`src/rtl/synaptic_processing_unit3_pkg.sv`:
```
// Shared definitions for the synaptic processing unit: FSM state encoding
// and the saturation limits used by the accumulate datapath.
package spu_pkg;

    // One-hot state encoding, one bit per FSM state.
    typedef enum logic [5:0] {
        S_IDLE  = 6'b000001,
        S_DEQ   = 6'b000010,
        S_LATCH = 6'b000100,
        S_READ  = 6'b001000,
        S_ACC   = 6'b010000,
        S_WRITE = 6'b100000
    } state_t;

    // Largest value representable in a (width+1)-bit two's complement word.
    function automatic int sat_max(input int width);
        return (1 << width) - 1;
    endfunction

    // Most negative value representable in a (width+1)-bit two's complement word.
    function automatic int sat_min(input int width);
        return -(1 << width);
    endfunction

endpackage

```
`src/rtl/synaptic_processing_unit3_if.sv`:
```
// Bus between the synaptic processing unit and its spike FIFO and the
// weight / i_next memories. The unit is the master; the FIFO and memories
// sit on the slave side.
interface synaptic_processing_unit3_if #(
    parameter int numwidth = 16,
    parameter int tagbits  = 1
);
    logic                     fifo_empty;
    logic [tagbits-1:0]       src_tag_in;
    logic signed [numwidth:0] weight_in;
    logic signed [numwidth:0] i_next_in;
    logic                     req_deq;
    logic                     req_read;
    logic                     req_write_i_next;
    logic signed [numwidth:0] i_next_out;
    logic [tagbits-1:0]       src_tag_out;
    logic [tagbits-1:0]       dst_tag_out;
    logic                     busy;
    logic                     spike_done;

    modport master (
        input  fifo_empty, src_tag_in, weight_in, i_next_in,
        output req_deq, req_read, req_write_i_next, i_next_out,
               src_tag_out, dst_tag_out, busy, spike_done
    );

    modport slave (
        output fifo_empty, src_tag_in, weight_in, i_next_in,
        input  req_deq, req_read, req_write_i_next, i_next_out,
               src_tag_out, dst_tag_out, busy, spike_done
    );
endinterface

```
`src/rtl/synaptic_processing_unit3_sat_adder.sv`:
```
// Combinational saturating adder for (numwidth+1)-bit two's complement
// operands. The sum is formed one bit wider so overflow shows up as a
// disagreement between the two top bits, and is then clamped.
module sat_adder
    import spu_pkg::*;
#(
    parameter int numwidth = 16
) (
    input  logic signed [numwidth:0] a,
    input  logic signed [numwidth:0] b,
    output logic signed [numwidth:0] sum
);
    localparam int max_i = sat_max(numwidth);
    localparam int min_i = sat_min(numwidth);
    localparam logic signed [numwidth:0] max_v = max_i[numwidth:0];
    localparam logic signed [numwidth:0] min_v = min_i[numwidth:0];

    logic signed [numwidth+1:0] wide;

    // Widen, add, then clamp toward the limit on the side that overflowed.
    always_comb begin
        wide = {a[numwidth], a} + {b[numwidth], b};
        if (wide[numwidth+1] != wide[numwidth]) begin
            sum = wide[numwidth+1] ? min_v : max_v;
        end else begin
            sum = wide[numwidth:0];
        end
    end
endmodule

```
`src/rtl/synaptic_processing_unit3.sv`:
```
// Synaptic processing unit: pops a source tag from the spike FIFO, then for
// every destination neuron reads weight and pending current, adds them with
// saturation and writes the result back. Zero weights can optionally be
// skipped, and a queued spike starts straight after the previous one ends.
module synaptic_processing_unit3
    import spu_pkg::*;
#(
    parameter int numneurons = 2,
    parameter int numwidth   = 16,
    parameter int tagbits    = 1,
    parameter int skip_zero  = 0
) (
    input  logic clk,
    input  logic asyn_reset,
    synaptic_processing_unit3_if.master bus
);
    localparam logic [tagbits-1:0] last_tag = tagbits'(numneurons - 1);

    state_t                   state_q, state_d;
    logic [tagbits-1:0]       src_tag_q, src_tag_d;
    logic [tagbits-1:0]       dst_tag_q, dst_tag_d;
    logic signed [numwidth:0] sum_q, sum_d;
    logic signed [numwidth:0] sat_sum;
    logic                     is_last;
    logic                     skip_now;

    sat_adder #(.numwidth(numwidth)) u_sat_adder (
        .a   (bus.weight_in),
        .b   (bus.i_next_in),
        .sum (sat_sum)
    );

    assign is_last  = (dst_tag_q == last_tag);
    assign skip_now = (skip_zero != 0) && (bus.weight_in == '0);

    // State and datapath registers; reset abandons any spike in flight.
    always_ff @(posedge clk or posedge asyn_reset) begin
        if (asyn_reset) begin
            state_q   <= S_IDLE;
            src_tag_q <= '0;
            dst_tag_q <= '0;
            sum_q     <= '0;
        end else begin
            state_q   <= state_d;
            src_tag_q <= src_tag_d;
            dst_tag_q <= dst_tag_d;
            sum_q     <= sum_d;
        end
    end

    // Next state and next datapath values; termination compares against the
    // last destination index so non-power-of-two neuron counts stop cleanly.
    always_comb begin
        state_d   = state_q;
        src_tag_d = src_tag_q;
        dst_tag_d = dst_tag_q;
        sum_d     = sum_q;
        case (state_q)
            S_IDLE: begin
                if (!bus.fifo_empty) begin
                    state_d = S_DEQ;
                end
            end
            S_DEQ: begin
                state_d = S_LATCH;
            end
            S_LATCH: begin
                src_tag_d = bus.src_tag_in;
                dst_tag_d = '0;
                state_d   = S_READ;
            end
            S_READ: begin
                state_d = S_ACC;
            end
            S_ACC: begin
                sum_d = sat_sum;
                if (skip_now) begin
                    if (is_last) begin
                        state_d = bus.fifo_empty ? S_IDLE : S_DEQ;
                    end else begin
                        dst_tag_d = dst_tag_q + tagbits'(1);
                        state_d   = S_READ;
                    end
                end else begin
                    state_d = S_WRITE;
                end
            end
            S_WRITE: begin
                if (is_last) begin
                    state_d = bus.fifo_empty ? S_IDLE : S_DEQ;
                end else begin
                    dst_tag_d = dst_tag_q + tagbits'(1);
                    state_d   = S_READ;
                end
            end
            default: begin
                state_d = S_IDLE;
            end
        endcase
    end

    // Control strobes decoded from the registered state; data from registers.
    always_comb begin
        bus.req_deq          = (state_q == S_DEQ);
        bus.req_read         = (state_q == S_READ);
        bus.req_write_i_next = (state_q == S_WRITE);
        bus.busy             = (state_q != S_IDLE);
        bus.spike_done       = ((state_q == S_WRITE) && is_last) ||
                               ((state_q == S_ACC) && skip_now && is_last);
        bus.i_next_out       = sum_q;
        bus.src_tag_out      = src_tag_q;
        bus.dst_tag_out      = dst_tag_q;
    end
endmodule

```
`src/flat_wrapper.sv`:
```
// flat-port wrapper written by rule: the top's interface ports become plain ports
module synaptic_processing_unit3_flat import spu_pkg::*;
#(
    parameter int numneurons = 2,
    parameter int numwidth   = 16,
    parameter int tagbits    = 1,
    parameter int skip_zero  = 0
)
  (clk, asyn_reset, bus_fifo_empty, bus_src_tag_in, bus_weight_in, bus_i_next_in, bus_req_deq, bus_req_read, bus_req_write_i_next, bus_i_next_out, bus_src_tag_out, bus_dst_tag_out, bus_busy, bus_spike_done);
  synaptic_processing_unit3_if #(.numwidth(numwidth), .tagbits(tagbits)) bus_i ();
  input  logic clk;
  input  logic asyn_reset;
  input wire logic [$bits(bus_i.fifo_empty)-1:0] bus_fifo_empty;
  input wire logic [$bits(bus_i.src_tag_in)-1:0] bus_src_tag_in;
  input wire logic [$bits(bus_i.weight_in)-1:0] bus_weight_in;
  input wire logic [$bits(bus_i.i_next_in)-1:0] bus_i_next_in;
  output wire logic [$bits(bus_i.req_deq)-1:0] bus_req_deq;
  output wire logic [$bits(bus_i.req_read)-1:0] bus_req_read;
  output wire logic [$bits(bus_i.req_write_i_next)-1:0] bus_req_write_i_next;
  output wire logic [$bits(bus_i.i_next_out)-1:0] bus_i_next_out;
  output wire logic [$bits(bus_i.src_tag_out)-1:0] bus_src_tag_out;
  output wire logic [$bits(bus_i.dst_tag_out)-1:0] bus_dst_tag_out;
  output wire logic [$bits(bus_i.busy)-1:0] bus_busy;
  output wire logic [$bits(bus_i.spike_done)-1:0] bus_spike_done;
  assign bus_i.fifo_empty = bus_fifo_empty;
  assign bus_i.src_tag_in = bus_src_tag_in;
  assign bus_i.weight_in = bus_weight_in;
  assign bus_i.i_next_in = bus_i_next_in;
  assign bus_req_deq = bus_i.req_deq;
  assign bus_req_read = bus_i.req_read;
  assign bus_req_write_i_next = bus_i.req_write_i_next;
  assign bus_i_next_out = bus_i.i_next_out;
  assign bus_src_tag_out = bus_i.src_tag_out;
  assign bus_dst_tag_out = bus_i.dst_tag_out;
  assign bus_busy = bus_i.busy;
  assign bus_spike_done = bus_i.spike_done;
  synaptic_processing_unit3 #(.numneurons(numneurons), .numwidth(numwidth), .tagbits(tagbits), .skip_zero(skip_zero)) u_core (.clk(clk), .asyn_reset(asyn_reset), .bus(bus_i));
endmodule
```
`config.mk`:
```
export PLATFORM = ihp-sg13g2
export DESIGN_NAME = synaptic_processing_unit3_flat
export DESIGN_NICKNAME = d
export VERILOG_FILES = /design/src/rtl/synaptic_processing_unit3_pkg.sv /design/src/rtl/synaptic_processing_unit3_if.sv /design/src/rtl/synaptic_processing_unit3_sat_adder.sv /design/src/rtl/synaptic_processing_unit3.sv /design/src/flat_wrapper.sv
export SDC_FILE = /design/constraint.sdc
export NUM_CORES = 1
export LEC_CHECK = 0
export BUFFER_PORTS_ARGS = -buffer_cell sg13g2_buf_1
export CORE_MARGIN = 24
export CORE_UTILIZATION = 49
export DETAILED_ROUTE_END_ITERATION = 10
export PLACE_DENSITY = 0.77
export SKIP_LAST_GASP = 1
export SLEW_MARGIN = 10
export SYNTH_ARGS = -nofsm -noshare
export SYNTH_HDL_FRONTEND = slang
export SYNTH_HIERARCHICAL = 1
export SYNTH_SLANG_ARGS = --single-unit
```
`constraint.sdc`:
```
create_clock -name clk -period 2.1 [get_ports clk]
set_input_delay 0.42 -clock clk [delete_from_list [all_inputs] [get_ports clk]]
set_output_delay 0.42 -clock clk [all_outputs]
set_load 0.01 [all_outputs]
```
==> impl_metrics.json, run 1 <==
{
  "grt_pass1_wl_um": 11500,
  "wl_per_cell_um": 21.2,
  "min_period_over_period": 1.02,
  "synth_area_per_cell_um2": 15.0,
  "postLayoutCellArea_um2": 4430,
  "path_clk_slew_ns": 0.05,
  "startpoint_type": "input port",
  "syn_inst": 230,
  "start_util": 0.521,
  "min_path_type": "reg -> reg",
  "clock_sinks": 25,
  "syn_to_final_growth_pct": 28.4,
  "dp_cells": 339,
  "syn_area_um2": 3450,
  "path_class": "in -> reg",
  "yosysSeqAreaShare": 0.355,
  "drive_gt1_frac": 0.0623,
  "vias_per_cell": 5.40,
  "grt_usage": 0.0568,
  "worstPathArrival_ns": 2.23,
  "violations": "negative setup slack",
  "rsz0062_at_grt": "yes",
  "synth_top_cells_by_area": "dfrbpq_1 (35%), mux2_1 (9.5%), o21ai_1 (9.5%)",
  "power.total_mw": 1.53,
  "rows": 21,
  "tritoncts": "done",
  "powerDensity_nw_per_um2": 344,
  "drt-initial-drc-count": 96,
  "place_area_um2": 4220,
  "clock_path_buffers": 2,
  "cts_max_level": 2,
  "p_leak_nw": 153,
  "ir_drop_uv": 1870,
  "drv_fanout": 0,
  "critPathCaptureType": "flop",
  "yosys.area.top_type_share": 0.355,
  "wl_metal2_um": 4340,
  "drv_cap": 0,
  "status": "complete, but fails checks",
  "ant_nets": 0,
  "cp_max_fo": 5,
  "critPathRequiredTime_ns": 2.18,
  "num_antenna_cells": 0,
  "hold_viol": 0,
  "max_slew_margin": 0.891,
  "ios": 62,
  "ys.flop_type": "dfrbpq_1",
  "yosysUniqueCellTypes": 32,
  "fin_nets": 390,
  "antenna_found_initial": 0,
  "top_layer": "Metal4",
  "die_area_um2": 17400,
  "wl_um": 7480,
  "root_buffer": "buf_4",
  "wl_metal4_um": 71,
  "yosysWarnings": 5,
  "die_y_um": 132,
  "drc_errors": 0,
  "clk_latency_ns": 0.19,
  "fmax_mhz": 465,
  "die_w_um": 132,
  "skew_ns": 0.00334,
  "worst_slack_ns": -0.0508,
  "routed-wl-metal3_um": 3060,
  "syn_nets": 268,
  "finalNonFillerCells": 353,
  "port_buffers": 61,
  "finalWeightedCongestion": 0.511,
  "tap_cells": 0,
  "cts_buffers": 5,
  "synth_area_leader_cell": "dfrbpq_1",
  "place_ws_ns": -0.142,
  "synth-seq-cells": 25,
  "drtPass1Iterations": 4,
  "drv_slew": 0,
  "cts_hold_buf": 0,
  "via_count": 1905,
  "post-route-util": 0.669,
  "min_period_ns": 2.15,
  "setup_viol": 15,
  "hpwl_um": 6310,
  "grt_overflow": 0,
  "grt_max_degree": 9,
  "tightestPinTransition_ns": 0.273,
  "coreArea_um2": 6630,
  "first_global_vias": 1934
}
-- stage by stage --
step                      TNS, ns  hold slack, ns
final                      -0.489           0.318
after global routing        -2.47           0.338
after CTS                       0           0.323
after detailed placement    -1.91           0.304
after global placement     -0.340           0.308
after floorplan                 0           0.298
-- power breakdown --
| part | switching, mW | total (mW) | internal (mW) |
|---|---|---|---|
| Combinational | 0.239 | 0.472 | 0.233 |
| Sequential | 0.0529 | 0.861 | 0.808 |
| Clock | 0.0995 | 0.192 | 0.0922 |
| Total | 0.391 | 1.53 | 1.13 |
-- critical path, cell delays in order --
cell,delay (ns)
buf_16,0.06
and2_1,0.08
a221oi_1,0.15
nand4_1,0.20
and4_2,0.16
o21ai_1,0.05
nand4_1,0.13
a221oi_1,0.30
o21ai_1,0.19
a21oi_2,0.17
buf_2,0.13
o21ai_1,0.06
mux2_1,0.12
-- metal layers --
layer / up-vias / GRT usage
Metal4: 0 / 0
Metal3: 16 / 0.0860
Metal2: 820 / 0.148
Metal1: 1069 / -
Metal5: - / 0
-- layout by cell type, fill, tap and decap left out, types with 3 or more instances in the layout --
cell type,Yosys,final
a21o_1,6,6
buf_2,1,3
mux2_1,18,18
inv_1,18,21
a21oi_1,8,7
buf_4,2,7
nor2b_1,4,4
nor2_1,14,14
xnor2_1,22,22
and2_1,8,8
nand2_1,13,12
nand4_1,6,6
o21ai_1,36,36
nor3_1,6,5
or2_1,4,4
nand3_1,8,8
a221oi_1,6,6
dfrbpq_1,25,25
xor2_1,7,7
buf_1,0,112
-- cell usage after synthesis (2+ instances only) --
library cell / number
o21ai_1: 36
dfrbpq_1: 25
xnor2_1: 22
inv_1: 18
mux2_1: 18
nor2_1: 14
nand2_1: 13
a21oi_1: 8
and2_1: 8
nand3_1: 8
xor2_1: 7
a21o_1: 6
a221oi_1: 6
nand4_1: 6
nor3_1: 6
nor2b_1: 4
or2_1: 4
and3_1: 2
and4_1: 2
buf_4: 2
buf_8: 2
nand3b_1: 2
nor2_2: 2
-- repair_timing --
item	in CTS	in global routing
hold endpoints to repair	0	0
setup buffers	0	6
endpoints found under the setup margin	0	15
gates resized for setup	0	9
-- registers in the layout, indices dropped and copies added (netlist names) --
register                count
u_core/bus.i_next_out      17
u_core/bus.dst_tag_out      1
u_core/bus.src_tag_out      1
u_core/state_q              6
-- worst paths after layout --
kind | from | slack [ns] | end | cells after the start
worst min-delay path | u_core/bus.i_next_out[6] | 0.32 | u_core/bus.i_next_out[6] | 1
worst min register to register | u_core/bus.i_next_out[6] | 0.32 | u_core/bus.i_next_out[6] | 1
worst max-delay path | bus_weight_in[6] | -0.05 | u_core/bus.i_next_out[10] | 13
min in group asynchronous | asyn_reset | 0.49 | u_core/bus.i_next_out[13] | 2
max in group asynchronous | asyn_reset | 1.08 | u_core/state_q[4] | 4
worst max register to register | u_core/state_q[2] | 0.92 | u_core/bus.i_next_out[10] | 4
-- logic make-up (layout without fill, tap and decap cells) --
logic type	Yosys count	count (layout)	share of synthesized area
AND/OR/NAND/NOR	77	77	0.205
AO/OA/AOI/OAI	58	58	0.170
XOR/XNOR	29	29	0.122
flip-flops	25	25	0.355
buffers and inverters	23	146	0.0531
multiplexers	18	18	0.0946
-- area by class of cell --
cell class,instances,area (µm²)
inverters,18,98.0
clock inverters,3,16.3
fillers,377,2200
clock buffers,5,72.6
multi-input cells,182,2060
repair buffers,120,962
flip-flops and latches,25,1220
Note: power is estimated with default switching activity, not from simulation.
==> run 2, diff against run 1 <==
--- a/config.mk
+++ b/config.mk
@@ -9,10 +9,9 @@
 export CORE_MARGIN = 24
 export CORE_UTILIZATION = 49
 export DETAILED_ROUTE_END_ITERATION = 10
-export PLACE_DENSITY = 0.77
+export PLACE_DENSITY = 0.76
 export SKIP_LAST_GASP = 1
 export SLEW_MARGIN = 10
 export SYNTH_ARGS = -nofsm -noshare
 export SYNTH_HDL_FRONTEND = slang
-export SYNTH_HIERARCHICAL = 1
 export SYNTH_SLANG_ARGS = --single-unit
==> impl_metrics.json, run 2 <==
{
  "status": "completed",
  "min_period_ns": 1.91,
  "synth-seq-cells": 25,
  "postLayoutCellArea_um2": 4200,
  "cts_resized": 0,
  "ant_nets": 0,
  "drive_gt1_frac": 0.0511,
  "vias_per_cell": 5.77,
  "cts.repair_timing.setup_buffer_count": 0,
  "syn_nets": 310,
  "coreArea_um2": 7150,
  "tightestPinTransition_ns": 0.337,
  "grt_max_degree": 9,
  "drc_errors": 0,
  "synth_most_common_cell": "nand2_1",
  "yosys.area.top_type_share": 0.338,
  "ios": 62,
  "port_buffers": 61,
  "wl_metal2_um": 4270,
  "r2r_start": "u_core.state_q[0]",
  "whs_ns": 0.290,
  "clk_latency_ns": 0.19,
  "hold_viol": 0,
  "rrSetupSlack_ns": 0.73,
  "min_path_type": "reg -> reg",
  "ys.flop_type": "dfrbpq_1",
  "die_area_um2": 17900,
  "die_y_um": 134,
  "min_period_over_period": 0.907,
  "finalWeightedCongestion": 0.515,
  "path_class": "in -> reg",
  "clock_path_buffers": 2,
  "yosysUniqueCellTypes": 28,
  "clock_sinks": 25,
  "min_path_cells": 2,
  "wl_um": 7510,
  "multiInputGateArea_um2": 2150,
  "routed-wl-metal3_um": 3150,
  "worstPathArrival_ns": 1.97,
  "start_util": 0.507,
  "holdPathEnd": "u_core.bus.i_next_out[15]",
  "p_leak_nw": 199,
  "skew_ns": 0.00306,
  "grt_usage": 0.0570,
  "reg2reg_depth": 7,
  "cts_buffers": 5,
  "root_buffer": "buf_4",
  "synth_top_cells_by_area": "dfrbpq_1 (34%), o21ai_1 (7.3%), xnor2_1 (6.4%)",
  "cp_max_fo": 8,
  "drt-initial-drc-count": 117,
  "startpoint_type": "input port",
  "syn_inst": 272,
  "grt_pass1_wl_um": 11800,
  "fin_nets": 389,
  "cts_hold_buf": 0,
  "yosysWarnings": 1,
  "via_count": 2032,
  "ir_drop_uv": 2930,
  "setup_viol": 0,
  "syn_to_final_growth_pct": 15.9,
  "wl_metal4_um": 94,
  "yosysSeqAreaShare": 0.338,
  "largest_reg_flops": 17,
  "critPathCaptureType": "flop",
  "n_fill_cell": 425,
  "path_clk_slew_ns": 0.05,
  "drv_fanout": 0,
  "tns_ns": 0,
  "r2r_end": "u_core.bus.i_next_out[6]",
  "die_w_um": 134,
  "wl_per_cell_um": 21.3,
  "place_area_um2": 4110,
  "num_antenna_cells": 0,
  "powerDensity_nw_per_um2": 355,
  "drv_slew": 0,
  "min-delay-start": "u_core.bus.i_next_out[15]",
  "synth_area_per_cell_um2": 13.3,
  "fmax_mhz": 525,
  "final-seq-area_um2": 1220,
  "cts_max_level": 2,
  "final_common_cell": "buf_1",
  "most-common-layout-cells": "buf_1 (76), nand2_1 (31), inv_1 (29), o21ai_1 (29)",
  "antenna_found_initial": 0,
  "hpwl_um": 6460,
  "syn_area_um2": 3620,
  "rows": 22,
  "critPathRequiredTime_ns": 2.16,
  "max_slew_margin": 0.866,
  "rsz0062_at_grt": "no",
  "drtPass1Iterations": 4,
  "grt_overflow": 0,
  "tritoncts": "done",
  "synth_area_leader_cell": "dfrbpq_1",
  "first_global_vias": 2023,
  "drv_cap": 0,
  "tap_cells": 0,
  "synth_common_cells": "nand2_1 (31), o21ai_1 (29), inv_1 (26), dfrbpq_1 (25), nor2_1 (25)"
}
==> run 2: kinds of logic (layout without fill, tap and decap cells) <==
family	count (synthesis)	count (layout)	share of synthesized area
AOI/OAI and AO/OA	71	71	0.205
xor gates and xnor gates	25	25	0.100
buffers and inverters	33	113	0.0686
DFF	25	25	0.338
muxes	2	2	0.0100
and+or+nand+nor	116	116	0.278
==> run 2: layout make-up <==
class	count	area share
clock buffer	5	0.0173
timing repair buffer	79	0.141
inverter	26	0.0337
sequential	25	0.292
clock inverter	3	0.00389
multi-input combinational	214	0.512
==> run 2: worst max path at each step <==
stage	from	endpoint	slack, ns	cells after the start
CTS	bus_i_next_in[7]	u_core.bus.i_next_out[6]	0.21	12
global placement	bus_i_next_in[7]	u_core.bus.i_next_out[2]	0.09	11
detailed placement	bus_i_next_in[7]	u_core.bus.i_next_out[6]	0.008	12
finish	bus_i_next_in[7]	u_core.bus.i_next_out[6]	0.19	12
global route	bus_i_next_in[7]	u_core.bus.i_next_out[6]	0.09	12
floorplan	bus_weight_in[10]	u_core.bus.i_next_out[15]	0.24	10
==> run 2: per-layer routing <==
metal / track usage / share of wire
Metal4: 0 / 0.013
Metal5: 0 / 0
Metal3: 0.0880 / 0.42
Metal2: 0.147 / 0.57
==> run 2: report_power, final <==
part	switching, mW	total [mW]	internal, mW
clock	0.0994	0.192	0.0922
sequential	0.0516	0.852	0.800
combinational	0.255	0.447	0.192
total	0.406	1.49	1.08
==> run 2: metrics by stage <==
step / utilization / setup WS, ns / instances / total power, mW
5_1_grt: 0.587 / 0.0858 / 352 / 1.59
3_3_place_gp: 0.575 / 0.0915 / 344 / 1.30
2_1_floorplan: - / 0.245 / 272 / 1.14
4_1_cts: 0.587 / 0.206 / 352 / 1.51
3_5_place_dp: 0.575 / 0.00783 / 344 / 1.32
6_report: 0.587 / 0.195 / 352 / 1.49
==> run 2: critical path: stages <==
cell	delay, ns
buf_1	0.08
xnor2_1	0.15
nor3_1	0.17
nand2_1	0.11
or4_1	0.23
a21oi_1	0.11
a221oi_1	0.09
a221oi_1	0.17
buf_2	0.15
buf_8	0.10
nand3b_1	0.09
a22oi_1	0.09
